Note: the PDK is modified. The flow below ran on ASAP7 with modified .lib files, in which the cells' delays, pin capacitances and power were randomly rescaled. The results are therefore not those of the original ASAP7. The other PDK files (.lef, .gds, wire RC) are unchanged.

===== src/rtl/mc_control_unit.sv =====
// mc_control_unit: multicycle control FSM for the MIPS-subset datapath.
// Fetch, decode and execute run as Moore states. Each output is registered from the
// decode of the next state, so an output always matches the state shown on state_out.
// Memory wait states and the iterative mult/div latency are counted in dedicated
// counters. Faults go through EXC (save EPC) and EXC_JMP (load the exception vector).
// State encoding (state_out):
//   0 RESET, 1 FETCH, 2 DECODE, 3 EXEC_R, 4 WB_R, 5 EXEC_I, 6 WB_I, 7 MEM_ADDR,
//   8 LW_READ, 9 LW_WB, 10 SW_WRITE, 11 BRANCH, 12 JUMP, 13 JR, 14 MD_START,
//   15 MD_RUN, 16 MD_DONE, 17 EXC, 18 EXC_JMP. Every other code returns to RESET.
module mc_control_unit #(
   parameter int MEM_WAIT  = 1,
   parameter int MD_CYCLES = 32,
   parameter int ST_W      = 5
) (
   input  logic            clk,
   input  logic            resert,
   input  logic [5:0]      opcode,
   input  logic [5:0]      funct,
   input  logic            zero,
   input  logic            overflow,
   input  logic            div0,
   output logic            PCWrite,
   output logic            PCWriteCond,
   output logic            IorD,
   output logic            MemWR,
   output logic            IRWrite,
   output logic            RegWrite,
   output logic            MemToReg,
   output logic            EPCCtrl,
   output logic            MDControl,
   output logic            WriteHI,
   output logic            WriteLO,
   output logic [1:0]      RegDst,
   output logic [1:0]      ALUSrcA,
   output logic [1:0]      ALUSrcB,
   output logic [2:0]      ALUControl,
   output logic [2:0]      PcSource,
   output logic [1:0]      Exception,
   output logic            md_busy,
   output logic [ST_W-1:0] state_out
);

   typedef enum logic [ST_W-1:0] {
      S_RESET    = 5'd0,  S_FETCH    = 5'd1,  S_DECODE  = 5'd2,  S_EXEC_R  = 5'd3,
      S_WB_R     = 5'd4,  S_EXEC_I   = 5'd5,  S_WB_I    = 5'd6,  S_MEM_ADDR = 5'd7,
      S_LW_READ  = 5'd8,  S_LW_WB    = 5'd9,  S_SW_WRITE = 5'd10, S_BRANCH = 5'd11,
      S_JUMP     = 5'd12, S_JR       = 5'd13, S_MD_START = 5'd14, S_MD_RUN = 5'd15,
      S_MD_DONE  = 5'd16, S_EXC      = 5'd17, S_EXC_JMP  = 5'd18
   } state_t;

   typedef struct packed {
      logic       pc_write;
      logic       pc_write_cond;
      logic       iord;
      logic       mem_wr;
      logic       ir_write;
      logic       reg_write;
      logic       mem_to_reg;
      logic       epc_ctrl;
      logic       md_control;
      logic       write_hi;
      logic       write_lo;
      logic       md_busy;
      logic [1:0] reg_dst;
      logic [1:0] alu_src_a;
      logic [1:0] alu_src_b;
      logic [2:0] alu_ctl;
      logic [2:0] pc_source;
      logic [1:0] exception;
   } ctrl_t;

   localparam logic [5:0] OP_RTYPE = 6'h00;
   localparam logic [5:0] OP_J     = 6'h02;
   localparam logic [5:0] OP_BEQ   = 6'h04;
   localparam logic [5:0] OP_BNE   = 6'h05;
   localparam logic [5:0] OP_ADDI  = 6'h08;
   localparam logic [5:0] OP_LW    = 6'h23;
   localparam logic [5:0] OP_SW    = 6'h2B;
   localparam logic [5:0] F_JR     = 6'h08;
   localparam logic [5:0] F_MULT   = 6'h18;
   localparam logic [5:0] F_DIV    = 6'h1A;
   localparam logic [5:0] F_ADD    = 6'h20;
   localparam logic [5:0] F_SUB    = 6'h22;
   localparam logic [5:0] F_AND    = 6'h24;

   localparam logic [2:0] ALU_ADD = 3'b001;
   localparam logic [2:0] ALU_SUB = 3'b010;
   localparam logic [2:0] ALU_AND = 3'b011;

   localparam logic [1:0] EXC_INVALID = 2'b00;
   localparam logic [1:0] EXC_OVF     = 2'b01;
   localparam logic [1:0] EXC_DIV0    = 2'b10;

   localparam int WAIT_W = (MEM_WAIT > 0) ? $clog2(MEM_WAIT + 1) : 1;
   localparam int MD_W   = (MD_CYCLES > 1) ? $clog2(MD_CYCLES) : 1;
   localparam logic [WAIT_W-1:0] WAIT_LAST = WAIT_W'(MEM_WAIT);
   localparam logic [WAIT_W-1:0] WAIT_ONE  = WAIT_W'(1);
   localparam logic [MD_W-1:0]   MD_LAST   = MD_W'(MD_CYCLES - 1);
   localparam logic [MD_W-1:0]   MD_ONE    = MD_W'(1);

   state_t             state_r, state_nxt_s;
   logic [WAIT_W-1:0]  wait_cnt_r, wait_nxt_s;
   logic [MD_W-1:0]    md_cnt_r, md_nxt_s;
   logic [1:0]         exc_code_r, exc_nxt_s;
   ctrl_t              ctrl_r;
   logic               unused_zero_s;

   // The branch condition is qualified with zero in the datapath, not here.
   assign unused_zero_s = zero;

   // ALU operation selected by an R-type funct field.
   function automatic logic [2:0] alu_for_funct(input logic [5:0] fn);
      logic [2:0] op;
      case (fn)
         F_SUB:   op = ALU_SUB;
         F_AND:   op = ALU_AND;
         default: op = ALU_ADD;
      endcase
      return op;
   endfunction

   // Moore decode of one state (plus its wait count) into datapath controls.
   function automatic ctrl_t decode_ctrl(input state_t st, input logic [WAIT_W-1:0] wcnt,
                                         input logic [1:0] exc, input logic [5:0] fn);
      ctrl_t c;
      c = '0;
      case (st)
         S_FETCH: begin
            c.alu_src_b = 2'b01;
            c.alu_ctl   = ALU_ADD;
            if (wcnt == WAIT_LAST) begin
               c.ir_write = 1'b1;
               c.pc_write = 1'b1;
            end else begin
               c.ir_write = 1'b0;
               c.pc_write = 1'b0;
            end
         end
         S_DECODE: begin
            c.alu_src_b = 2'b11;
            c.alu_ctl   = ALU_ADD;
         end
         S_EXEC_R: begin
            c.alu_src_a = 2'b01;
            c.alu_ctl   = alu_for_funct(fn);
         end
         S_WB_R: begin
            c.alu_src_a = 2'b01;
            c.alu_ctl   = alu_for_funct(fn);
            c.reg_dst   = 2'b01;
            c.reg_write = 1'b1;
         end
         S_EXEC_I, S_MEM_ADDR: begin
            c.alu_src_a = 2'b01;
            c.alu_src_b = 2'b10;
            c.alu_ctl   = ALU_ADD;
         end
         S_WB_I: begin
            c.alu_src_a = 2'b01;
            c.alu_src_b = 2'b10;
            c.alu_ctl   = ALU_ADD;
            c.reg_write = 1'b1;
         end
         S_LW_READ:  c.iord = 1'b1;
         S_LW_WB: begin
            c.mem_to_reg = 1'b1;
            c.reg_write  = 1'b1;
         end
         S_SW_WRITE: begin
            c.iord   = 1'b1;
            c.mem_wr = 1'b1;
         end
         S_BRANCH: begin
            c.alu_src_a     = 2'b01;
            c.alu_ctl       = ALU_SUB;
            c.pc_source     = 3'b001;
            c.pc_write_cond = 1'b1;
         end
         S_JUMP: begin
            c.pc_source = 3'b010;
            c.pc_write  = 1'b1;
         end
         S_JR: begin
            c.pc_source = 3'b011;
            c.pc_write  = 1'b1;
         end
         S_MD_START: c.md_control = 1'b1;
         S_MD_RUN:   c.md_busy    = 1'b1;
         S_MD_DONE: begin
            c.write_hi = 1'b1;
            c.write_lo = 1'b1;
         end
         S_EXC: begin
            c.epc_ctrl  = 1'b1;
            c.alu_src_b = 2'b01;
            c.alu_ctl   = ALU_SUB;
            c.exception = exc;
         end
         S_EXC_JMP: begin
            c.pc_source = 3'b100;
            c.pc_write  = 1'b1;
            c.exception = exc;
         end
         default: c = '0;
      endcase
      return c;
   endfunction

   // Next-state, wait/MD counter and exception-code logic.
   always_comb begin
      state_nxt_s = state_r;
      wait_nxt_s  = wait_cnt_r;
      md_nxt_s    = md_cnt_r;
      exc_nxt_s   = exc_code_r;
      case (state_r)
         S_RESET: begin
            state_nxt_s = S_FETCH;
            wait_nxt_s  = '0;
            md_nxt_s    = '0;
         end
         S_FETCH: begin
            if (wait_cnt_r == WAIT_LAST) begin
               state_nxt_s = S_DECODE;
               wait_nxt_s  = '0;
            end else begin
               wait_nxt_s  = wait_cnt_r + WAIT_ONE;
            end
         end
         S_DECODE: begin
            case (opcode)
               OP_RTYPE: begin
                  case (funct)
                     F_ADD, F_SUB, F_AND: state_nxt_s = S_EXEC_R;
                     F_MULT, F_DIV:       state_nxt_s = S_MD_START;
                     F_JR:                state_nxt_s = S_JR;
                     default: begin
                        state_nxt_s = S_EXC;
                        exc_nxt_s   = EXC_INVALID;
                     end
                  endcase
               end
               OP_ADDI:       state_nxt_s = S_EXEC_I;
               OP_LW, OP_SW:  state_nxt_s = S_MEM_ADDR;
               OP_BEQ, OP_BNE: state_nxt_s = S_BRANCH;
               OP_J:          state_nxt_s = S_JUMP;
               default: begin
                  state_nxt_s = S_EXC;
                  exc_nxt_s   = EXC_INVALID;
               end
            endcase
         end
         S_EXEC_R: begin
            if (overflow && (funct == F_ADD || funct == F_SUB)) begin
               state_nxt_s = S_EXC;
               exc_nxt_s   = EXC_OVF;
            end else begin
               state_nxt_s = S_WB_R;
            end
         end
         S_EXEC_I: begin
            if (overflow) begin
               state_nxt_s = S_EXC;
               exc_nxt_s   = EXC_OVF;
            end else begin
               state_nxt_s = S_WB_I;
            end
         end
         S_MEM_ADDR: begin
            wait_nxt_s = '0;
            if (opcode == OP_LW) begin
               state_nxt_s = S_LW_READ;
            end else begin
               state_nxt_s = S_SW_WRITE;
            end
         end
         S_LW_READ: begin
            if (wait_cnt_r == WAIT_LAST) begin
               state_nxt_s = S_LW_WB;
               wait_nxt_s  = '0;
            end else begin
               wait_nxt_s  = wait_cnt_r + WAIT_ONE;
            end
         end
         S_SW_WRITE: begin
            if (wait_cnt_r == WAIT_LAST) begin
               state_nxt_s = S_FETCH;
               wait_nxt_s  = '0;
            end else begin
               wait_nxt_s  = wait_cnt_r + WAIT_ONE;
            end
         end
         S_MD_START: begin
            md_nxt_s = '0;
            if (funct == F_DIV && div0) begin
               state_nxt_s = S_EXC;
               exc_nxt_s   = EXC_DIV0;
            end else begin
               state_nxt_s = S_MD_RUN;
            end
         end
         S_MD_RUN: begin
            if (md_cnt_r == MD_LAST) begin
               state_nxt_s = S_MD_DONE;
               md_nxt_s    = '0;
            end else begin
               md_nxt_s    = md_cnt_r + MD_ONE;
            end
         end
         S_EXC: state_nxt_s = S_EXC_JMP;
         S_WB_R, S_WB_I, S_LW_WB, S_BRANCH, S_JUMP, S_JR, S_MD_DONE, S_EXC_JMP: begin
            state_nxt_s = S_FETCH;
            wait_nxt_s  = '0;
         end
         default: begin
            state_nxt_s = S_RESET;
            wait_nxt_s  = '0;
            md_nxt_s    = '0;
         end
      endcase
   end

   // State, counters and registered outputs; reset aborts any wait or MD run at once.
   always_ff @(posedge clk or negedge resert) begin
      if (!resert) begin
         state_r    <= S_RESET;
         wait_cnt_r <= '0;
         md_cnt_r   <= '0;
         exc_code_r <= 2'b00;
         ctrl_r     <= '0;
      end else begin
         state_r    <= state_nxt_s;
         wait_cnt_r <= wait_nxt_s;
         md_cnt_r   <= md_nxt_s;
         exc_code_r <= exc_nxt_s;
         ctrl_r     <= decode_ctrl(state_nxt_s, wait_nxt_s, exc_nxt_s, funct);
      end
   end

   assign PCWrite     = ctrl_r.pc_write;
   assign PCWriteCond = ctrl_r.pc_write_cond;
   assign IorD        = ctrl_r.iord;
   assign MemWR       = ctrl_r.mem_wr;
   assign IRWrite     = ctrl_r.ir_write;
   assign RegWrite    = ctrl_r.reg_write;
   assign MemToReg    = ctrl_r.mem_to_reg;
   assign EPCCtrl     = ctrl_r.epc_ctrl;
   assign MDControl   = ctrl_r.md_control;
   assign WriteHI     = ctrl_r.write_hi;
   assign WriteLO     = ctrl_r.write_lo;
   assign md_busy     = ctrl_r.md_busy;
   assign RegDst      = ctrl_r.reg_dst;
   assign ALUSrcA     = ctrl_r.alu_src_a;
   assign ALUSrcB     = ctrl_r.alu_src_b;
   assign ALUControl  = ctrl_r.alu_ctl;
   assign PcSource    = ctrl_r.pc_source;
   assign Exception   = ctrl_r.exception;
   assign state_out   = state_r;

endmodule


===== config.mk =====
export PLATFORM = asap7
export DESIGN_NAME = mc_control_unit
export DESIGN_NICKNAME = d
export VERILOG_FILES = /design/src/rtl/mc_control_unit.sv
export SDC_FILE = /design/constraint.sdc
export NUM_CORES = 1
export LEC_CHECK = 0
export BUFFER_PORTS_ARGS = -buffer_cell BUFx2_ASAP7_75t_R
export CORE_ASPECT_RATIO = 1.25
export CORE_MARGIN = 1.5
export CORE_UTILIZATION = 56
export CORNER = WC
export DETAILED_ROUTE_END_ITERATION = 10
export PLACE_DENSITY = 0.81
export SLEW_MARGIN = 15
export SYNTH_ARGS = -nofsm -noshare
export SYNTH_HDL_FRONTEND = slang
export SYNTH_SLANG_ARGS = --single-unit
export WC_NLDM_LIB_FILES = /design/modified/asap7sc7p5t_AO_RVT_SS_nldm_211120.lib /design/modified/asap7sc7p5t_INVBUF_RVT_SS_nldm_220122.lib /design/modified/asap7sc7p5t_OA_RVT_SS_nldm_211120.lib /design/modified/asap7sc7p5t_SIMPLE_RVT_SS_nldm_211120.lib /design/modified/asap7sc7p5t_SEQ_RVT_SS_nldm_220123.lib

===== constraint.sdc =====
# times in ps, capacitances in fF
create_clock -name clk -period 460 [get_ports clk]
set_clock_uncertainty 5 [all_clocks]
set_input_delay 46 -clock clk [delete_from_list [all_inputs] [get_ports clk]]
set_output_delay 46 -clock clk [all_outputs]
set_load 5 [all_outputs]

===== asap7_excerpts/config.mk =====
# Some lines of asap7/config.mk
# A value set with ?= is a default, which the design's own settings replace.
export DONT_USE_CELLS          = *x1p*_ASAP7* *xp*_ASAP7*
export DONT_USE_CELLS          += SDF* ICG*
export MIN_ROUTING_LAYER       ?= M2
export MIN_CLK_ROUTING_LAYER   ?= M4
export MAX_ROUTING_LAYER       ?= M7

===== asap7_excerpts/tech.lef =====
# Some lines of asap7/lef/asap7_tech_1x_201209.lef
LAYER M2
  TYPE ROUTING ;
  DIRECTION HORIZONTAL ;
  WIDTH 0.018 ;
  PITCH 0.045 0.036 ;
END M2
LAYER M3
  TYPE ROUTING ;
  DIRECTION VERTICAL ;
  PITCH 0.036 ;
  WIDTH 0.018 ;
END M3
LAYER M4
  TYPE ROUTING ;
  DIRECTION HORIZONTAL ;
  PITCH 0.048 ;
  WIDTH 0.024 ;
END M4
LAYER M5
  TYPE ROUTING ;
  DIRECTION VERTICAL ;
  PITCH 0.048 ;
  WIDTH 0.024 ;
END M5
LAYER M6
  TYPE ROUTING ;
  DIRECTION HORIZONTAL ;
  PITCH 0.064 ;
  WIDTH 0.032 ;
END M6
LAYER M7
  TYPE ROUTING ;
  DIRECTION VERTICAL ;
  PITCH 0.064 ;
  WIDTH 0.032 ;
  TYPE ROUTING ;
  DIRECTION VERTICAL ;
END M7
# Some lines of asap7/lef/asap7sc7p5t_28_R_1x_220121a.lef
SITE asap7sc7p5t
  CLASS CORE ;
  SIZE 0.054 BY 0.270 ;
END asap7sc7p5t

===== asap7_excerpts/setRC.tcl =====
# Some lines of asap7/setRC.tcl
# kohm/um and fF/um, for estimates until the routed wires are extracted.
set_layer_rc -layer M2 -resistance 4.62311E-02 -capacitance 1.84542E-01
set_layer_rc -layer M3 -resistance 3.63251E-02 -capacitance 1.53955E-01
set_layer_rc -layer M4 -resistance 2.03083E-02 -capacitance 1.89434E-01
set_layer_rc -layer M5 -resistance 1.93005E-02 -capacitance 1.71593E-01
set_layer_rc -layer M6 -resistance 1.18619E-02 -capacitance 1.76146E-01
set_layer_rc -layer M7 -resistance 1.25311E-02 -capacitance 1.47030E-01
set_wire_rc -signal -resistance 3.23151E-02 -capacitance 1.73323E-01
set_wire_rc -clock -resistance 5.13971E-02 -capacitance 1.44549E-01

===== asap7_excerpts/modified/cells.lib =====
/* Modified .lib (not the original ASAP7 values) */
/* An excerpt, not the whole library; the values are the modified ones that the flow read. It holds,
   for a selection of cell families, the type with the most total area after synthesis of the first
   run. It also covers part of the worst setup path after synthesis of the first run. Delay tables
   are given for some arcs of that path, cut to the rows and columns near its slews and loads. Of an
   arc's conditions, only those that set its delay on the path are kept. The other tables are
   samples, cut to their first index points. All files have the units and conditions of the first.
   Other cells, attributes and tables are omitted. */
/* /design/modified/asap7sc7p5t_AO_RVT_SS_nldm_211120.lib (modified) */
library (asap7sc7p5t_AO_RVT_SS_nldm_211120) {
  delay_model : table_lookup;
  capacitive_load_unit (1,ff);
  leakage_power_unit : "1pW";
  time_unit : "1ps";
  voltage_unit : "1V";
  nom_voltage : 0.63;
  lu_table_template (delay_template_7x7_x1) {
    variable_1 : input_net_transition;
    variable_2 : total_output_net_capacitance;
  }
  power_lut_template (power_template_7x7_x1) {
    variable_1 : input_transition_time;
    variable_2 : total_output_net_capacitance;
  }
  cell (AO21x1_ASAP7_75t_R) {
    area : 0.08748;
    leakage_power () {
      value : 941.386;
    }
    pin (Y) {
      direction : output;
      function : "(A1 * A2) + (B)";
      timing () {
        related_pin : "A1";
        timing_sense : positive_unate;
        timing_type : combinational;
        cell_rise (delay_template_7x7_x1) {
          index_1 ("10, 20");
          index_2 ("0.72, 1.44, 2.88");
          values ( \
            "18.8236, 22.6364, 29.6558", \
            "20.5959, 24.3838, 31.4056" \
          );
        }
      }
      internal_power () {
        related_pin : "B";
        when : "(!A1 * !A2)";
        rise_power (power_template_7x7_x1) {
          index_1 ("5, 10");
          index_2 ("0.72, 1.44");
          values ( \
            "0.108163, 0.111712", \
            "0.10503, 0.108716" \
          );
        }
      }
    }
    pin (A1) {
      direction : input;
      capacitance : 0.601972;
      rise_capacitance : 0.601972;
      fall_capacitance : 0.59326;
    }
    pin (A2) {
      direction : input;
      capacitance : 0.618055;
      rise_capacitance : 0.617776;
      fall_capacitance : 0.618055;
    }
    pin (B) {
      direction : input;
      capacitance : 0.619095;
      rise_capacitance : 0.614649;
      fall_capacitance : 0.619095;
    }
  }
  cell (AO221x2_ASAP7_75t_R) {
    area : 0.16038;
    pin (Y) {
      direction : output;
      function : "(A1 * A2) + (B1 * B2) + (C)";
      timing () {
        related_pin : "B1";
        timing_sense : positive_unate;
        timing_type : combinational;
        when : "(A1 * !A2 * B2 * !C)";
        cell_rise (delay_template_7x7_x1) {
          index_1 ("10, 20, 40");
          index_2 ("1.44, 2.88");
          values ( \
            "30.7028, 35.5417", \
            "32.9769, 37.8149", \
            "38.0994, 42.8482" \
          );
        }
      }
    }
    pin (A1) {
      direction : input;
      capacitance : 0.510691;
      rise_capacitance : 0.505806;
      fall_capacitance : 0.510691;
    }
    pin (A2) {
      direction : input;
      capacitance : 0.473348;
      rise_capacitance : 0.472538;
      fall_capacitance : 0.473348;
    }
    pin (B1) {
      direction : input;
      capacitance : 0.565771;
      rise_capacitance : 0.565422;
      fall_capacitance : 0.565771;
    }
    pin (B2) {
      direction : input;
      capacitance : 0.527188;
      rise_capacitance : 0.527188;
      fall_capacitance : 0.522754;
    }
    pin (C) {
      direction : input;
      capacitance : 0.52394;
      rise_capacitance : 0.519361;
      fall_capacitance : 0.52394;
    }
  }
}
/* /design/modified/asap7sc7p5t_INVBUF_RVT_SS_nldm_220122.lib (modified) */
library (asap7sc7p5t_INVBUF_RVT_SS_nldm_211120) {
  lu_table_template (delay_template_7x7_x1) {
    variable_1 : input_net_transition;
    variable_2 : total_output_net_capacitance;
  }
  power_lut_template (power_template_7x7_x1) {
    variable_1 : input_transition_time;
    variable_2 : total_output_net_capacitance;
  }
  cell (BUFx2_ASAP7_75t_R) {
    area : 0.0729;
    leakage_power () {
      value : 1282.41;
    }
    pin (Y) {
      direction : output;
      function : "A";
    }
    pin (A) {
      direction : input;
      capacitance : 0.511565;
      rise_capacitance : 0.511565;
      fall_capacitance : 0.511439;
    }
  }
  cell (BUFx5_ASAP7_75t_R) {
    area : 0.11664;
    pin (Y) {
      direction : output;
      function : "A";
      timing () {
        related_pin : "A";
        timing_sense : positive_unate;
        timing_type : combinational;
        cell_fall (delay_template_7x7_x1) {
          index_1 ("20, 40, 80");
          index_2 ("2.88, 5.76, 11.52");
          values ( \
            "33.988, 37.9071, 44.2714", \
            "40.4985, 44.3889, 50.7551", \
            "52.1051, 56.1565, 62.5538" \
          );
        }
      }
    }
    pin (A) {
      direction : input;
      capacitance : 0.593389;
      rise_capacitance : 0.593345;
      fall_capacitance : 0.593389;
    }
  }
  cell (INVx1_ASAP7_75t_R) {
    area : 0.04374;
    leakage_power () {
      value : 565.726;
    }
    pin (Y) {
      direction : output;
      function : "!A";
      timing () {
        related_pin : "A";
        timing_sense : negative_unate;
        timing_type : combinational;
        cell_rise (delay_template_7x7_x1) {
          index_1 ("5, 10, 20");
          index_2 ("0.72, 1.44, 2.88");
          values ( \
            "6.35906, 9.35891, 15.2824", \
            "7.49152, 10.5121, 16.4423", \
            "9.7344, 12.8184, 18.762" \
          );
        }
      }
      internal_power () {
        related_pin : "A";
        rise_power (power_template_7x7_x1) {
          index_1 ("5, 10, 20");
          index_2 ("0.72, 1.44, 2.88");
          values ( \
            "0.0814966, 0.0827547, 0.0836491", \
            "0.079167, 0.0809602, 0.0820145", \
            "0.0764975, 0.0777373, 0.0790585" \
          );
        }
      }
    }
    pin (A) {
      direction : input;
      capacitance : 0.520889;
      rise_capacitance : 0.520889;
      fall_capacitance : 0.520301;
    }
  }
}
/* /design/modified/asap7sc7p5t_OA_RVT_SS_nldm_211120.lib (modified) */
library (asap7sc7p5t_OA_RVT_SS_nldm_211120) {
  lu_table_template (delay_template_7x7_x1) {
    variable_1 : input_net_transition;
    variable_2 : total_output_net_capacitance;
  }
  cell (OAI21x1_ASAP7_75t_R) {
    area : 0.11664;
    leakage_power () {
      value : 1661.01;
    }
    pin (Y) {
      direction : output;
      function : "(!A1 * !A2) + (!B)";
      timing () {
        related_pin : "A1";
        timing_sense : negative_unate;
        timing_type : combinational;
        cell_rise (delay_template_7x7_x1) {
          index_1 ("5, 10");
          index_2 ("0.72, 1.44, 2.88");
          values ( \
            "9.06726, 11.873, 17.3983", \
            "9.91374, 12.7061, 18.2711" \
          );
        }
      }
    }
    pin (A1) {
      direction : input;
      capacitance : 1.25445;
      rise_capacitance : 1.25445;
      fall_capacitance : 1.24255;
    }
    pin (A2) {
      direction : input;
      capacitance : 1.06673;
      rise_capacitance : 1.06673;
      fall_capacitance : 1.06445;
    }
    pin (B) {
      direction : input;
      capacitance : 1.42442;
      rise_capacitance : 1.4233;
      fall_capacitance : 1.42442;
    }
  }
}
/* /design/modified/asap7sc7p5t_SIMPLE_RVT_SS_nldm_211120.lib (modified) */
library (asap7sc7p5t_SIMPLE_RVT_SS_nldm_211120) {
  lu_table_template (delay_template_7x7_x1) {
    variable_1 : input_net_transition;
    variable_2 : total_output_net_capacitance;
  }
  cell (AND3x1_ASAP7_75t_R) {
    area : 0.08748;
    leakage_power () {
      value : 1507.8;
    }
    pin (Y) {
      direction : output;
      function : "(A * B * C)";
      timing () {
        related_pin : "C";
        timing_sense : positive_unate;
        timing_type : combinational;
        cell_rise (delay_template_7x7_x1) {
          index_1 ("10, 20");
          index_2 ("1.44, 2.88, 5.76");
          values ( \
            "27.2432, 34.006, 46.5229", \
            "28.5968, 35.3569, 47.8825" \
          );
        }
      }
    }
    pin (A) {
      direction : input;
      capacitance : 0.592561;
      rise_capacitance : 0.59081;
      fall_capacitance : 0.592561;
    }
    pin (B) {
      direction : input;
      capacitance : 0.552024;
      rise_capacitance : 0.552024;
      fall_capacitance : 0.542143;
    }
    pin (C) {
      direction : input;
      capacitance : 0.55117;
      rise_capacitance : 0.55117;
      fall_capacitance : 0.53938;
    }
  }
  cell (NAND2x1_ASAP7_75t_R) {
    area : 0.08748;
    leakage_power () {
      value : 1060.7;
    }
    pin (Y) {
      direction : output;
      function : "(!A) + (!B)";
      timing () {
        related_pin : "B";
        timing_sense : negative_unate;
        timing_type : combinational;
        cell_rise (delay_template_7x7_x1) {
          index_1 ("20, 40");
          index_2 ("1.44, 2.88");
          values ( \
            "22.7661, 32.5042", \
            "29.9755, 40.0069" \
          );
        }
      }
    }
    pin (A) {
      direction : input;
      capacitance : 0.749168;
      rise_capacitance : 0.749168;
      fall_capacitance : 0.72286;
    }
    pin (B) {
      direction : input;
      capacitance : 0.7488;
      rise_capacitance : 0.748725;
      fall_capacitance : 0.7488;
    }
  }
  cell (NOR2x1_ASAP7_75t_R) {
    area : 0.08748;
    leakage_power () {
      value : 1582.46;
    }
    pin (Y) {
      direction : output;
      function : "(!A * !B)";
      timing () {
        related_pin : "A";
        timing_sense : negative_unate;
        timing_type : combinational;
        cell_rise (delay_template_7x7_x1) {
          index_1 ("5, 10, 20");
          index_2 ("0.72, 1.44");
          values ( \
            "8.92461, 11.9007", \
            "9.96915, 12.9673", \
            "11.7774, 14.798" \
          );
        }
      }
    }
    pin (A) {
      direction : input;
      capacitance : 0.761566;
      rise_capacitance : 0.739605;
      fall_capacitance : 0.761566;
    }
    pin (B) {
      direction : input;
      capacitance : 0.77408;
      rise_capacitance : 0.77408;
      fall_capacitance : 0.772684;
    }
  }
  cell (OR3x1_ASAP7_75t_R) {
    area : 0.08748;
    leakage_power () {
      value : 925.34;
    }
    pin (Y) {
      direction : output;
      function : "(A) + (B) + (C)";
      timing () {
        related_pin : "A";
        timing_sense : positive_unate;
        timing_type : combinational;
        cell_rise (delay_template_7x7_x1) {
          index_1 ("5, 10, 20");
          index_2 ("0.72, 1.44, 2.88");
          values ( \
            "13.2831, 16.6481, 23.0963", \
            "14.4872, 17.8689, 24.3474", \
            "16.8887, 20.2524, 26.6573" \
          );
        }
      }
    }
    pin (A) {
      direction : input;
      capacitance : 0.499753;
      rise_capacitance : 0.499753;
      fall_capacitance : 0.499079;
    }
    pin (B) {
      direction : input;
      capacitance : 0.464922;
      rise_capacitance : 0.458921;
      fall_capacitance : 0.464922;
    }
    pin (C) {
      direction : input;
      capacitance : 0.465396;
      rise_capacitance : 0.457266;
      fall_capacitance : 0.465396;
    }
  }
  cell (TIEHIx1_ASAP7_75t_R) {
    area : 0.04374;
    leakage_power () {
      value : 0.835105;
    }
    pin (H) {
      direction : output;
      function : "1";
    }
  }
  cell (XNOR2x2_ASAP7_75t_R) {
    area : 0.16038;
    leakage_power () {
      value : 1738.38;
    }
    pin (Y) {
      direction : output;
      function : "(A * B) + (!A * !B)";
      timing () {
        related_pin : "A";
        timing_sense : positive_unate;
        timing_type : combinational;
        when : "B";
        cell_rise (delay_template_7x7_x1) {
          index_1 ("5, 10, 20");
          index_2 ("1.44, 2.88, 5.76");
          values ( \
            "34.804, 41.2271, 52.325", \
            "36.2484, 42.6737, 53.7728", \
            "39.0951, 45.5087, 56.6112" \
          );
        }
      }
    }
    pin (A) {
      direction : input;
      capacitance : 0.956322;
      rise_capacitance : 0.95546;
      fall_capacitance : 0.956322;
    }
    pin (B) {
      direction : input;
      capacitance : 0.910318;
      rise_capacitance : 0.910318;
      fall_capacitance : 0.820067;
    }
  }
}
/* /design/modified/asap7sc7p5t_SEQ_RVT_SS_nldm_220123.lib (modified) */
library (asap7sc7p5t_SEQ_RVT_SS_nldm_220123) {
  lu_table_template (delay_template_7x7) {
    variable_1 : input_net_transition;
    variable_2 : total_output_net_capacitance;
  }
  power_lut_template (passive_power_template_7x1) {
    variable_1 : input_transition_time;
  }
  cell (DFFASRHQNx1_ASAP7_75t_R) {
    area : 0.37908;
    leakage_power () {
      value : 3684.04;
    }
    pin (QN) {
      direction : output;
      function : "IQN";
      timing () {
        related_pin : "CLK";
        timing_sense : non_unate;
        timing_type : rising_edge;
        cell_fall (delay_template_7x7) {
          index_1 ("5, 10, 20");
          index_2 ("0.72, 1.44, 2.88");
          values ( \
            "52.2244, 58.304, 67.5311", \
            "53.4153, 59.5085, 68.7375", \
            "55.8214, 61.8993, 71.1315" \
          );
        }
      }
    }
    pin (CLK) {
      direction : input;
      capacitance : 0.468701;
      rise_capacitance : 0.468701;
      fall_capacitance : 0.468068;
      internal_power () {
        when : "(!D * !RESETN * !SETN * !QN)";
        rise_power (passive_power_template_7x1) {
          index_1 ("5, 10");
          values ( \
            "0.222881, 0.221231" \
          );
        }
      }
    }
    pin (D) {
      direction : input;
      capacitance : 0.570036;
      rise_capacitance : 0.570036;
      fall_capacitance : 0.563428;
    }
    pin (RESETN) {
      direction : input;
      capacitance : 0.760347;
      rise_capacitance : 0.760347;
      fall_capacitance : 0.757151;
    }
    pin (SETN) {
      direction : input;
      capacitance : 1.10852;
      rise_capacitance : 1.10852;
      fall_capacitance : 1.10797;
    }
    ff (IQN,IQNN) {
      clear : "!SETN";
      clocked_on : "CLK";
      next_state : "!D";
      preset : "!RESETN";
    }
  }
}

The following results are with the modified .lib, not the original.
**Yosys cells after proc, flatten, opt, wreduce, memory -nomap -nowiden**

Index checks and enable logic that the tools add are counted.

- $add $sub $neg: 2
- Multipliers: 0
- Divide/modulo/power cells: 0
- Order comparisons: 0
- Eq/ne operators: 49
- Shifts and indexed selects: 0
- Muxes and demuxes: 40
- Bitwise operators: 0
- Reductions and logical operators: 25

Operators with widths:

| cell | count |
|---|---|
| $eq A5 B4 Y1 const B | 16 |
| $pmux W5 S11 | 1 |
| $eq A5 B3 Y1 const B | 8 |
| $mux W5 | 8 |
| $eq A5 B5 Y1 const B | 7 |
| $eq A6 B6 Y1 const B | 5 |
| $pmux W5 S5 | 1 |
| $reduce_or A6 Y1 | 4 |
| $eq A5 B2 Y1 const B | 4 |
| $reduce_or A16 Y1 | 1 |
| $reduce_or A2 Y1 | 8 |
| $pmux W5 S3 | 1 |
| $reduce_or A3 Y1 | 5 |
| $mux W2 | 7 |
| $mux W1 | 13 |
| $eq A6 B3 Y1 const B | 2 |
| $eq A6 B4 Y1 const B | 2 |
| $eq A6 B5 Y1 const B | 2 |
| $pmux W3 S4 | 1 |
| $eq A5 B1 Y1 const B | 2 |
| $pmux W5 S2 | 1 |
| $pmux W3 S3 | 1 |
| $reduce_or A9 Y1 | 1 |
| $pmux W2 S2 | 2 |
| other kinds (11) | 13 |

- Register bits after elaboration: 39
- Bits in latches: 0
- Bits in writable memories: 0
- Bits in read-only memories: 0
- Input bits: 17
- Output and inout port bits: 31
- Word-level logic and storage cells: 138
- Memories kept: 0

**Longest topological paths before layout**

Gate-level depths: netlist of the first run.

- Depth after elaboration: 8
- Depth in mapped cells: 11
- Gate-level depth less buffers: 8

**Worst setup path after synthesis of the first run**

No wires, ideal clock.

- Kind: reg2reg
- Start: register state_r[2] (netlist: state_out[2])
- End: register ctrl_r, in the netlist ALUControl[1]
- Arrival time: 330.2 ps
- Data required time: 432.9 ps
- Slack: 102.7 ps
- Cell stages (with the launch flop): 10
- Path buffers: 2
- Period minus slack after synthesis: 357.3 ps
- Cells stage by stage: DFFASRHQNx1 BUFx5 BUFx2 NAND2x1 AO21x1 AO21x1 AND3x1 AND3x2 AO21x1 AO221x2

- Word-level cells in the longest chain between the ends: 6
- Elaborated cells between the ends (all ways): 38
- Those cells by class: 27 x eq/ne; 6 x mux; 5 x reduce/logical

RTL lines:

| what | line | text |
|---|---|---|
| start: declaration | 101 | `state_t state_r, state_nxt_s;` |
| start signal: assignment | 331 | `state_r <= state_nxt_s;` |
| $eq A5 B3 Y1, or another cell as far along | 215 | `case (state_r)` |
| $reduce_or A9 Y1 (no line) | -- |  |
| $pmux W5 S11 * | 215 |  |
| $eq A5 B1 Y1, or another cell as far along | 127 | `case (st)` |
| $reduce_or A5 Y1 (no line) / $reduce_or A2 Y1 (equally long branches) | -- |  |
| $pmux W3 S3 * | 127 |  |
| end signal: assignment | 335 | `ctrl_r <= decode_ctrl(state_nxt_s, wait_nxt_s, exc_nxt_s, funct);` |
| end: declaration | 105 | `ctrl_t ctrl_r;` |

Mark *: on every way between the ends. The rest lies on a longest branch, timed or not.
A chain may end at the register's enable or synchronous reset.

**Worst setup path after layout of the first run**

- Start: register state_r[2] (netlist: state_out[2])
- End: register ctrl_r, in the netlist ALUControl[1]

- Word-level cells in the longest chain between the ends: 6
- Elaborated cells between the ends (all ways): 38
- Those cells by class: 27 x eq/ne; 6 x mux; 5 x reduce/logical

RTL lines:

| what | line |
|---|---|
| $eq A5 B3 Y1, or another cell as far along | 215 |
| $reduce_or A9 Y1 (no line) | -- |
| $pmux W5 S11 * | 215 |
| via state_nxt_s[0] | 101 |
| $eq A5 B1 Y1, or another cell as far along | 127 |
| $reduce_or A5 Y1 (no line) / $reduce_or A2 Y1 (equally long branches) | -- |
| $pmux W3 S3 * | 127 |

Mark *: on every way through the listed nets, which the timed path passes. The rest lies on a longest branch.

**Use of the excerpt's cells after synthesis of the first run**

Cells by type:

| cell type | count | area of all instances (um2) |
|---|---|---|
| DFFASRHQNx1 | 35 | 13.268 |
| AO21x1 | 26 | 2.274 |
| INVx1 | 41 | 1.793 |
| AND3x1 | 13 | 1.137 |
| OR3x1 | 11 | 0.962 |
| OAI21x1 | 8 | 0.933 |
| NOR2x1 | 9 | 0.787 |
| BUFx2 | 8 | 0.583 |
| NAND2x1 | 6 | 0.525 |
| XNOR2x2 | 2 | 0.321 |
| AO221x2 | 1 | 0.160 |
| BUFx5 | 1 | 0.117 |
| TIEHIx1 | 1 | 0.044 |
| other types (28) | 91 | 10.483 |
| total | 253 | 33.388 |

**Worst setup path after synthesis of the first run, arc by arc**

No wires, ideal clock.

- Kind: reg2reg
- Launch clock arrival: 0.0 ps

Arc by arc:

| cell type | arc | transitions | input slew (ps) | load (fF) | cell delay (ps) |
|---|---|---|---|---|---|
| DFFASRHQNx1 | CLK->QN | rise->fall | 0.0 | 0.59 | 50.0 |
| BUFx5 | A->Y | fall->fall | 21.7 | 4.65 | 36.9 |
| BUFx2 | A->Y | fall->fall | 18.4 | 5.94 | 39.9 |
| NAND2x1 | B->Y | fall->rise | 32.0 | 1.67 | 28.7 |
| AO21x1 | B->Y | rise->rise | 39.2 | 0.60 | 21.6 |
| AO21x1 | A1->Y | rise->rise | 11.6 | 1.30 | 22.2 |
| AND3x1 | C->Y | rise->rise | 18.4 | 4.01 | 40.1 |
| AND3x2 | A->Y | rise->rise | 42.8 | 2.08 | 35.2 |
| AO21x1 | A2->Y | rise->rise | 18.3 | 1.54 | 25.2 |
| AO221x2 | B1->Y | rise->rise | 21.2 | 0.57 | 30.4 |

- Arrival time: 330.2 ps
- Data required time: 432.9 ps
- Slack: 102.7 ps

The following results are with the modified .lib, not the original.
==> out/qor.csv, run 1 <==
metric,value,unit
layout cell share with drive strength beyond 1,33.6,%
starting DRC count in detailed routing,75,
GRT overflow,0,
internal power,0.183,mW
VDD IR max,1.92,mV
crit path DAT,444,ps
adder-cell share of the synthesized area,0,%
die width,9.91,um
critical path class,flop to flop,
Yosys cell types,41,
dominant cells by area after synthesis,"DFFASRHQNx1 (40%), AO21x1 (6.8%), INVx1 (5.4%), AND3x1 (3.4%), OR3x1 (2.9%)",
root buffer cell,BUFx2,
DRC viols,0,
Non-Filler Instances,389,
Routed WL,612,um
RSZ-0062 raised after global routing,false,
Clock transition at path regs,47,ps
H-tree Lvls,2,
PostCTS Resize Cnt,0,
Post-Syn Instances,253,
mean post-synth cell area,0.132,um^2
largest net degree at the start of global routing,36,
Final Hold Viols,0,
share of Yosys cell area claimed by the top area cell type,39.7,%
Synth Warn #,1,
Pre-Repair DR Iteration Count,4,
post-synthesis xor/xnor area fraction,0.961,%
Max Freq,2500,MHz
post-synthesis async set-or-reset flop share,100,%
minimum clock period,401,ps
largest family of logic cells by synthesized area,simple AND/OR/NAND/NOR gates,
M4 routed WL,58,um
"Primary FF master, synth",DFFASRHQNx1,
Final GP Congestion,0.541,
"Setup Fix Bufs, Post-CTS",0,
via count,2470,
Slew @ Worst Pin,219,ps
min-delay worst type,input port to flop,
max incr delay on CP,104,ps
M3 wire length,334,um
DIE AREA,115,um^2
IO Count,48,
CTS max path bufs,2,
Starting Density,58.2,%
Net Sw Power,0.149,mW
post-synthesis register bit count,35,
critical-path cell list,INVx2 > AND4x2 > AO32x1 > AOI21x1 > NAND3x2 > AND3x2 > AO21x1 > AO221x2,
fillcell total,352,
post-DR wirelength/cell,1.57,um
DP Cell Count,381,
highest metal used,M5,
Compound-Gate Fraction of Synth Area,21.2,%
Post-DRT Antenna Nets,0,
CTS tree,done,
clock share of power,11.0,%
Worst Path Buf+Inv,1,
post-synthesis simple-gate area fraction,26.2,%
CP top delay family,simple AND/OR/NAND/NOR gates,
DRT M2 WL,196,um
Max Cap Violations,0,
Gate power share,60.5,%
TNS Setup,0,ps
Port Buffers,43,
Pwr Density,8520,nW/um^2
first-pass GRT wire length,988,um
"Clk Latency, worst-skew pair",69,ps
Required @ worst endpoint,504,ps
Num CTS Buffers,5,
# rows,31,
Switching Fraction,44.9,%
Reg power frac,28.6,%
most common cell in the netlist,INVx1,
"top cells by count, synth","INVx1 (41), DFFASRHQNx1 (35), AO21x1 (26)",
Core Region,57.4,um^2
number of diodes,0,
Final Max Slew Viols,0,
relative slew slack,31.5,%
Tot GR Track Use,6.44,%
synthesis-to-finish area growth,17.0,%
outcome,finished clean,
Setup Viol. Count Final,0,
TritonCTS Sinks,35,
CP Launch Type,flop,
vias in the first global route,2259,
vias per cell,6.35,
Die H,11.6,um
critical path's slowest cell,DFFASRHQNx1,
mapped cell area,33.4,um^2
Tcrit/Tclk final,87.1,%
crit end category,flop,
"Max FO, Critical Path",12,
biggest area consumer among synthesized cells,DFFASRHQNx1,
Leak Pwr,328,nW
Nets,343,
hold-fix buffer count after cts,0,
HPWL after DPL,499,um
"Seq/Total Area, Yosys",39.7,%
per-layer routing:
| layer | up-vias | global-route usage (%) |
|---|---|---|
| M5 | 0 | 2.26 |
| M1 | 974 | - |
| M6 | 0 | 0 |
| M2 | 1332 | 11.6 |
| M3 | 138 | 15.1 |
| M4 | 26 | 2.10 |
| M7 | - | 0 |
worst paths after layout:
kind                       slack (ps)                      end               startpoint  depth (start not counted)
min in group asynchronous          17     wait_cnt_r$_DFF_PN0_                   resert                          1
max                                59  ALUControl[1]$_DFF_PN0_   state_out[2]$_DFF_PN0_                          8
min                                 6      RegDst[0]$_DFF_PN0_                 overflow                          2
max in group asynchronous         381     ALUSrcA[0]$_DFF_PN0_                   resert                          1
min reg2reg                        44  exc_code_r[1]$_DFF_PN0_  exc_code_r[1]$_DFF_PN0_                          1
max reg2reg                        59  ALUControl[1]$_DFF_PN0_   state_out[2]$_DFF_PN0_                          8
cell usage in the layout (no fill, tap or decap), types with 3 or more instances in the layout:
| cell | instances |
|---|---|
| BUFx2 | 52 |
| INVx1 | 41 |
| DFFASRHQNx1 | 35 |
| TIEHIx1 | 35 |
| AO21x1 | 26 |
| AND3x1 | 13 |
| OR3x1 | 11 |
| NOR2x1 | 9 |
| OA21x2 | 9 |
| OR4x1 | 8 |
| OR2x2 | 8 |
| AND2x2 | 8 |
| OAI21x1 | 8 |
| NAND2x1 | 6 |
| AND4x2 | 6 |
| INVx2 | 5 |
| OR5x1 | 5 |
| OA211x2 | 4 |
| OR4x2 | 3 |
| AND4x1 | 3 |
| AND3x2 | 3 |
| AO32x1 | 3 |
| TIELOx1 | 3 |
stage by stage:
step                area (um^2)  setup WS (ps)  power, mW  hold WS, ps  util, %
finish                     39.1           59.3      0.333         5.80     68.1
global route               39.1           49.8      0.346         4.58     68.1
CTS                        39.1           63.4      0.333         4.94     68.1
detailed placement         38.5           69.3      0.298         45.5     67.0
global placement           38.5           69.9      0.297         44.9     67.0
floorplan                  35.0            103      0.281         22.6        -
flip-flops by register name (all words and copies together), names as in the netlist, 2 cells and up:
| name | count |
|---|---|
| state_out | 5 |
| ALUControl | 2 |
| exc_code_r | 2 |
| Exception | 2 |
| ALUSrcB | 2 |
| PcSource | 3 |
| md_cnt_r | 5 |
power by group through the flow:
stage | Clock [mW] | Combinational, mW | Sequential (mW)
finish | 0.0365 | 0.201 | 0.0952
floorplan | 0 | 0.195 | 0.0859
global route | 0.0394 | 0.210 | 0.0961
detailed placement | 0 | 0.202 | 0.0966
global placement | 0 | 0.201 | 0.0966
CTS | 0.0368 | 0.202 | 0.0950
area by class of cell:
| cell class | count | area (um^2) | area share, % |
|---|---|---|---|
| multi-input cells | 153 | 16.1 | 41.3 |
| flip-flops and latches | 35 | 13.3 | 34.0 |
| repair buffers | 46 | 3.35 | 8.58 |
| inverters | 47 | 2.23 | 5.71 |
| well taps | 62 | 1.81 | 4.63 |
| tie cells | 38 | 1.66 | 4.25 |
| clock buffers | 6 | 0.437 | 1.12 |
| clock inverters | 2 | 0.175 | 0.448 |
kinds of logic (layout without fill, tap and decap cells):
logic type | count (synthesis) | in the layout
AOI/OAI and AO/OA | 63 | 63
xor gates and xnor gates | 2 | 2
buffers and inverters | 63 | 101
DFF | 35 | 35
other | 2 | 38
and+or+nand+nor | 88 | 88
Note: power is estimated with default switching activity, not from simulation.
==> run 2, diff against run 1 <==
--- a/config.mk
+++ b/config.mk
@@ -8,10 +8,11 @@
 export BUFFER_PORTS_ARGS = -buffer_cell BUFx2_ASAP7_75t_R
 export CORE_ASPECT_RATIO = 1.25
 export CORE_MARGIN = 1.5
-export CORE_UTILIZATION = 56
+export CORE_UTILIZATION = 58
 export CORNER = WC
+export CTS_BUF_LIST = BUFx8_ASAP7_75t_R
 export DETAILED_ROUTE_END_ITERATION = 10
-export PLACE_DENSITY = 0.81
+export PLACE_DENSITY = 0.84
 export SLEW_MARGIN = 15
 export SYNTH_ARGS = -nofsm -noshare
 export SYNTH_HDL_FRONTEND = slang
The following results are with the modified .lib, not the original.
==> out/qor.csv, run 2 (same netlist as run 1, synthesis figures left out) <==
metric,value,unit,change
outcome,finished clean,,
DP Worst Slack,71.2,ps,+1.95 ps
Final Max Slew Viols,0,,unchanged
Starting Density,61.1,%,+2.9 points
TritonCTS Sinks,35,,unchanged
Setup Viol. Count Final,0,,unchanged
Pre-Repair DR Iteration Count,3,,-1
M4 routed WL,53,um,-8.6%
Core Region,54.7,um^2,-4.7%
Non-Filler Instances,387,,-0.51%
RSZ-0062 raised after global routing,false,,
DRC viols,0,,unchanged
M3 wire length,340,um,+1.8%
hold-fix buffer count after cts,0,,unchanged
Num CTS Buffers,5,,unchanged
largest net degree at the start of global routing,36,,unchanged
Required @ worst endpoint,493,ps,-10 ps
CTS tree,done,,
critical-path cell list,INVx2 > AND4x2 > AO32x1 > AOI21x1 > NAND3x2 > AND3x2 > AO21x1 > AO221x2,,
H-tree Lvls,2,,unchanged
final instance area,39.5,um^2,+1.1%
Slew @ Worst Pin,223,ps,+4.03 ps
starting DRC count in detailed routing,42,,-44%
"Setup Fix Bufs, Post-CTS",0,,unchanged
PostCTS Resize Cnt,0,,unchanged
CTS max path bufs,2,,unchanged
"most common cell after layout, fill and taps aside",BUFx2,,
Routed WL,617,um,+0.82%
fillcell total,300,,-15%
root buffer cell,BUFx8,,
synthesis-to-finish area growth,18.3,%,
placement-stage cell area,38.4,um^2,-0.15%
"Max FO, Critical Path",12,,unchanged
crit path DAT,428,ps,-16 ps
via count,2433,,-1.5%
vias in the first global route,2345,,+3.8%
Pwr Density,8980,nW/um^2,+5.4%
Leak Pwr,335,nW,+2.3%
DIE AREA,112,um^2,-2.5%
minimum clock period,395,ps,-5.81 ps
Tot GR Track Use,6.82,%,+0.38 points
Final GP Congestion,0.538,,-0.57%
die width,9.79,um,-1.2%
highest metal used,M5,,
Port Buffers,43,,unchanged
min-delay worst type,input port to flop,,
critical path's slowest cell,DFFASRHQNx1,,
vias per cell,6.29,,-0.99%
HPWL after DPL,504,um,+0.96%
DP Cell Count,379,,-0.52%
first-pass GRT wire length,1030,um,+3.9%
"Core Util, Final",72.2,%,+4.2 points
number of diodes,0,,unchanged
layout cell share with drive strength beyond 1,33.3,%,-0.31 points
Clock transition at path regs,20,ps,-27 ps
flop2flop setup slack,65,ps,+6 ps
CP Launch Type,flop,,
fin worst setup slack,65.1,ps,+5.81 ps
VDD IR max,2.40,mV,+25%
Final Hold Viols,0,,unchanged
Max Cap Violations,0,,unchanged
critical path class,flop to flop,,
# rows,30,,-3.2%
DRT M2 WL,202,um,+3.1%
max incr delay on CP,97,ps,-7 ps
IO Count,48,,unchanged
"Clk Latency, worst-skew pair",59,ps,-10 ps
crit end category,flop,,
TNS Setup,0,ps,unchanged
Die H,11.5,um,-1.3%
"commonest non-fill, non-tap cells in the layout","BUFx2 (46), INVx1 (42), DFFASRHQNx1 (35), TIEHIx1 (35), AO21x1 (26)",,
Post-DRT Antenna Nets,0,,unchanged
post-DR wirelength/cell,1.59,um,+1.3%
GRT overflow,0,,unchanged
relative slew slack,30.2,%,-1.3 points
Max Freq,2530,MHz,+1.5%
Nets,343,,unchanged
Tcrit/Tclk final,85.9,%,-1.3 points
## run 2: cell types whose count changed in the layout (fill, tap and decap cells not counted)
cell,change
BUFx2,-6
BUFx8,+5
INVx1,+1
## run 2: path summary, 6_finish.rpt
path	cells past startpoint	from	end
max	8	state_out[2]$_DFF_PN0_	ALUControl[1]$_DFF_PN0_
min	2	overflow	RegDst[0]$_DFF_PN0_
max reg2reg	8	state_out[2]$_DFF_PN0_	ALUControl[1]$_DFF_PN0_
min reg2reg	1	exc_code_r[1]$_DFF_PN0_	exc_code_r[1]$_DFF_PN0_
max in group asynchronous	1	resert	state_out[4]$_DFF_PN0_
min in group asynchronous	1	resert	wait_cnt_r$_DFF_PN0_
## run 2: stage by stage
step,hold slack [ps],power (mW)
floorplan,22.6,0.281
global placement,44.8,0.297
detailed placement,45.2,0.299
CTS,21.5,0.355
global route,22.9,0.368
finish,21.6,0.355
## run 2: worst max-delay path, delay by kind of cell, from the launching register on
kind	cells	cell delay (ps)
buffers and inverters	1	28
AND/OR/NAND/NOR	3	121
flip-flops	1	97
AO/OA/AOI/OAI	4	121
## run 2: layout make-up
cell class	instances	area [um^2]	area share, %
Multi-Input combinational cell	153	16.1	40.9
Clock buffer	5	0.875	2.21
Tie cell	38	1.66	4.21
Clock inverter	3	0.219	0.554
Inverter	47	2.23	5.65
Sequential cell	35	13.3	33.6
Tap cell	60	1.75	4.43
Timing Repair Buffer	46	3.35	8.49
## run 2: per-layer routing
metal	global-route usage, %	vias up
M7	0	-
M5	2.33	0
M6	0	0
M2	13.1	1308
M4	2.10	24
M3	15.4	128
M1	-	973
## run 2: report_power, final
| part | leakage [nW] | switching, mW | total (mW) | internal (mW) |
|---|---|---|---|---|
| sequential | 62.9 | 0.0152 | 0.0944 | 0.0791 |
| clock | 13.8 | 0.0259 | 0.0567 | 0.0308 |
| combinational | 259 | 0.111 | 0.204 | 0.0928 |
| total | 335 | 0.152 | 0.355 | 0.203 |
==> run 3, diff against run 2 <==
--- a/config.mk
+++ b/config.mk
@@ -12,7 +12,7 @@
 export CORNER = WC
 export CTS_BUF_LIST = BUFx8_ASAP7_75t_R
 export DETAILED_ROUTE_END_ITERATION = 10
-export PLACE_DENSITY = 0.84
+export PLACE_DENSITY = 0.92
 export SLEW_MARGIN = 15
 export SYNTH_ARGS = -nofsm -noshare
 export SYNTH_HDL_FRONTEND = slang
The following results are with the modified .lib, not the original.
==> out/qor.csv, run 3 (same netlist as run 1, synthesis figures left out) <==
metric,value,unit,change
"most common cell after layout, fill and taps aside",BUFx2,,
"commonest non-fill, non-tap cells in the layout","BUFx2 (44), INVx1 (42), DFFASRHQNx1 (35), TIEHIx1 (35), AO21x1 (26)",,
final instance area,39.4,um^2,-0.37%
outcome,finished clean,,
Max Cap Violations,0,,unchanged
hold-fix buffer count after cts,0,,unchanged
"Max FO, Critical Path",16,,+4
die width,9.79,um,unchanged
minimum clock period,414,ps,+19.2 ps
min-delay worst type,input port to flop,,
TritonCTS Sinks,35,,unchanged
GRT overflow,0,,unchanged
first-pass GRT wire length,1060,um,+3.1%
Reg power frac,27.2,%,+0.6 points
clock share of power,15.9,%,about the same
internal power,0.202,mW,-0.54%
CTS max path bufs,2,,unchanged
crit path DAT,447,ps,+19 ps
Pwr Density,9000,nW/um^2,+0.17%
H-tree Lvls,2,,unchanged
DRC viols,0,,unchanged
starting DRC count in detailed routing,73,,+74%
Clock transition at path regs,20,ps,about the same
Tot GR Track Use,6.96,%,+0.15 points
post-DR wirelength/cell,1.65,um,+3.8%
Switching Fraction,43.0,%,+0.19 points
RSZ-0062 raised after global routing,false,,
max incr delay on CP,107,ps,+10 ps
Nets,341,,-0.58%
# rows,30,,unchanged
Max Freq,2410,MHz,-4.6%
Tcrit/Tclk final,90.0,%,+4.2 points
PostCTS Resize Cnt,0,,unchanged
via count,2435,,+0.082%
HPWL after DPL,514,um,+2.0%
R2R Path End,ALUControl[1]$_DFF_PN0_,,
reg2reg path depth,8,,unchanged
root buffer cell,BUFx8,,
critical path class,flop to flop,,
Starting Density,61.1,%,unchanged
Num CTS Buffers,5,,unchanged
reg-to-reg startpoint,state_out[2]$_DFF_PN0_,,
critical-path cell list,INVx2 > AND4x2 > AO32x1 > AOI21x1 > NAND3x2 > AND3x2 > AO21x1 > AO221x2,,
critical path's slowest cell,DFFASRHQNx1,,
crit end category,flop,,
IO Count,48,,unchanged
CP Launch Point,state_out[2]$_DFF_PN0_,,
Core Region,54.7,um^2,unchanged
number of diodes,0,,unchanged
Setup Viol. Count Final,0,,unchanged
Final GP Congestion,0.555,,+3.0%
Post-DRT Antenna Nets,0,,unchanged
VDD IR max,2.37,mV,-1.3%
TNS Setup,0,ps,unchanged
Port Buffers,43,,unchanged
Worst setup endpoint,ALUControl[1]$_DFF_PN0_,,
flop2flop setup slack,46,ps,-19 ps
synthesis-to-finish area growth,17.9,%,
relative slew slack,31.4,%,+1.1 points
Gate power share,56.9,%,-0.5 points
Routed WL,637,um,+3.2%
Net Sw Power,0.152,mW,+0.26%
Final Max Slew Viols,0,,unchanged
"Setup Fix Bufs, Post-CTS",0,,unchanged
Leak Pwr,334,nW,-0.49%
largest net degree at the start of global routing,36,,unchanged
DIE AREA,112,um^2,unchanged
hold path start,overflow,,
vias per cell,6.32,,+0.60%
vias in the first global route,2332,,-0.55%
Pre-Repair DR Iteration Count,4,,+1
layout cell share with drive strength beyond 1,32.9,%,-0.41 points
Slew @ Worst Pin,220,ps,-3.67 ps
CP Launch Type,flop,,
placement-stage cell area,38.3,um^2,-0.38%
Final Hold Viols,0,,unchanged
"Clk Latency, worst-skew pair",59,ps,about the same
CTS tree,done,,
Die H,11.5,um,unchanged
Required @ worst endpoint,493,ps,about the same
==> run 3: cell count changes in the layout (fill, tap and decap cells not counted) <==
cell   change
INVx3      -1
INVx4      +2
BUFx2      -2
INVx5      -1
==> run 3: final cells by class <==
type | count | area (um^2)
clock buffer | 5 | 0.875
clock inverter | 3 | 0.219
fill | 316 | 15.3
inverter | 47 | 2.23
multi-input combinational | 153 | 16.1
sequential | 35 | 13.3
tap | 60 | 1.75
tie | 38 | 1.66
timing repair buffer | 44 | 3.21
==> run 3: metrics by stage <==
step | power, mW | instances | utilization (%) | setup slack (ps) | hold slack [ps]
detailed placement | 0.298 | 377 | 70.0 | 54.5 | 46.4
floorplan | 0.281 | 289 | - | 103 | 22.6
CTS | 0.353 | 385 | 72.0 | 51.0 | 22.8
global route | 0.365 | 385 | 72.0 | 40.0 | 23.8
global placement | 0.295 | 377 | 70.0 | 62.5 | 45.2
finish | 0.354 | 385 | 72.0 | 45.9 | 23.6
==> run 3: worst max-delay path, delay by kind of cell (launching register included) <==
kind / cells / cell delay, ps
compound gates: 4 / 125
buf+inv: 1 / 31
flops: 1 / 107
simple gates: 3 / 120
==> run 3: worst min-delay path by stage <==
| stage | slack [ps] | endpoint | cells past startpoint |
|---|---|---|---|
| 4_1_cts | 23 | RegDst[0]$_DFF_PN0_ | 2 |
| 6_report | 24 | RegDst[0]$_DFF_PN0_ | 2 |
| 5_1_grt | 24 | RegDst[0]$_DFF_PN0_ | 2 |
| 3_3_place_gp | 45 | exc_code_r[1]$_DFF_PN0_ | 1 |
| 3_5_place_dp | 46 | exc_code_r[1]$_DFF_PN0_ | 1 |
| 2_1_floorplan | 23 | ALUControl[0]$_DFF_PN0_ | 0 |
==> run 3: metal layers <==
layer | GRT usage [%] | vias up | routed length [um]
M6 | 0 | 0 | 0
M4 | 1.78 | 28 | 51
M2 | 12.9 | 1281 | 202
M1 | - | 969 | -
M3 | 16.7 | 157 | 364
M7 | 0 | - | 0
M5 | 2.00 | 0 | 17
==> run 3: power by group through the flow <==
stage	combinational, mW	clock (mW)	sequential [mW]
after floorplan	0.195	0	0.0859
after global placement	0.198	0	0.0970
after detailed placement	0.201	0	0.0971
after CTS	0.201	0.0563	0.0961
after global routing	0.209	0.0582	0.0974
final	0.201	0.0565	0.0963
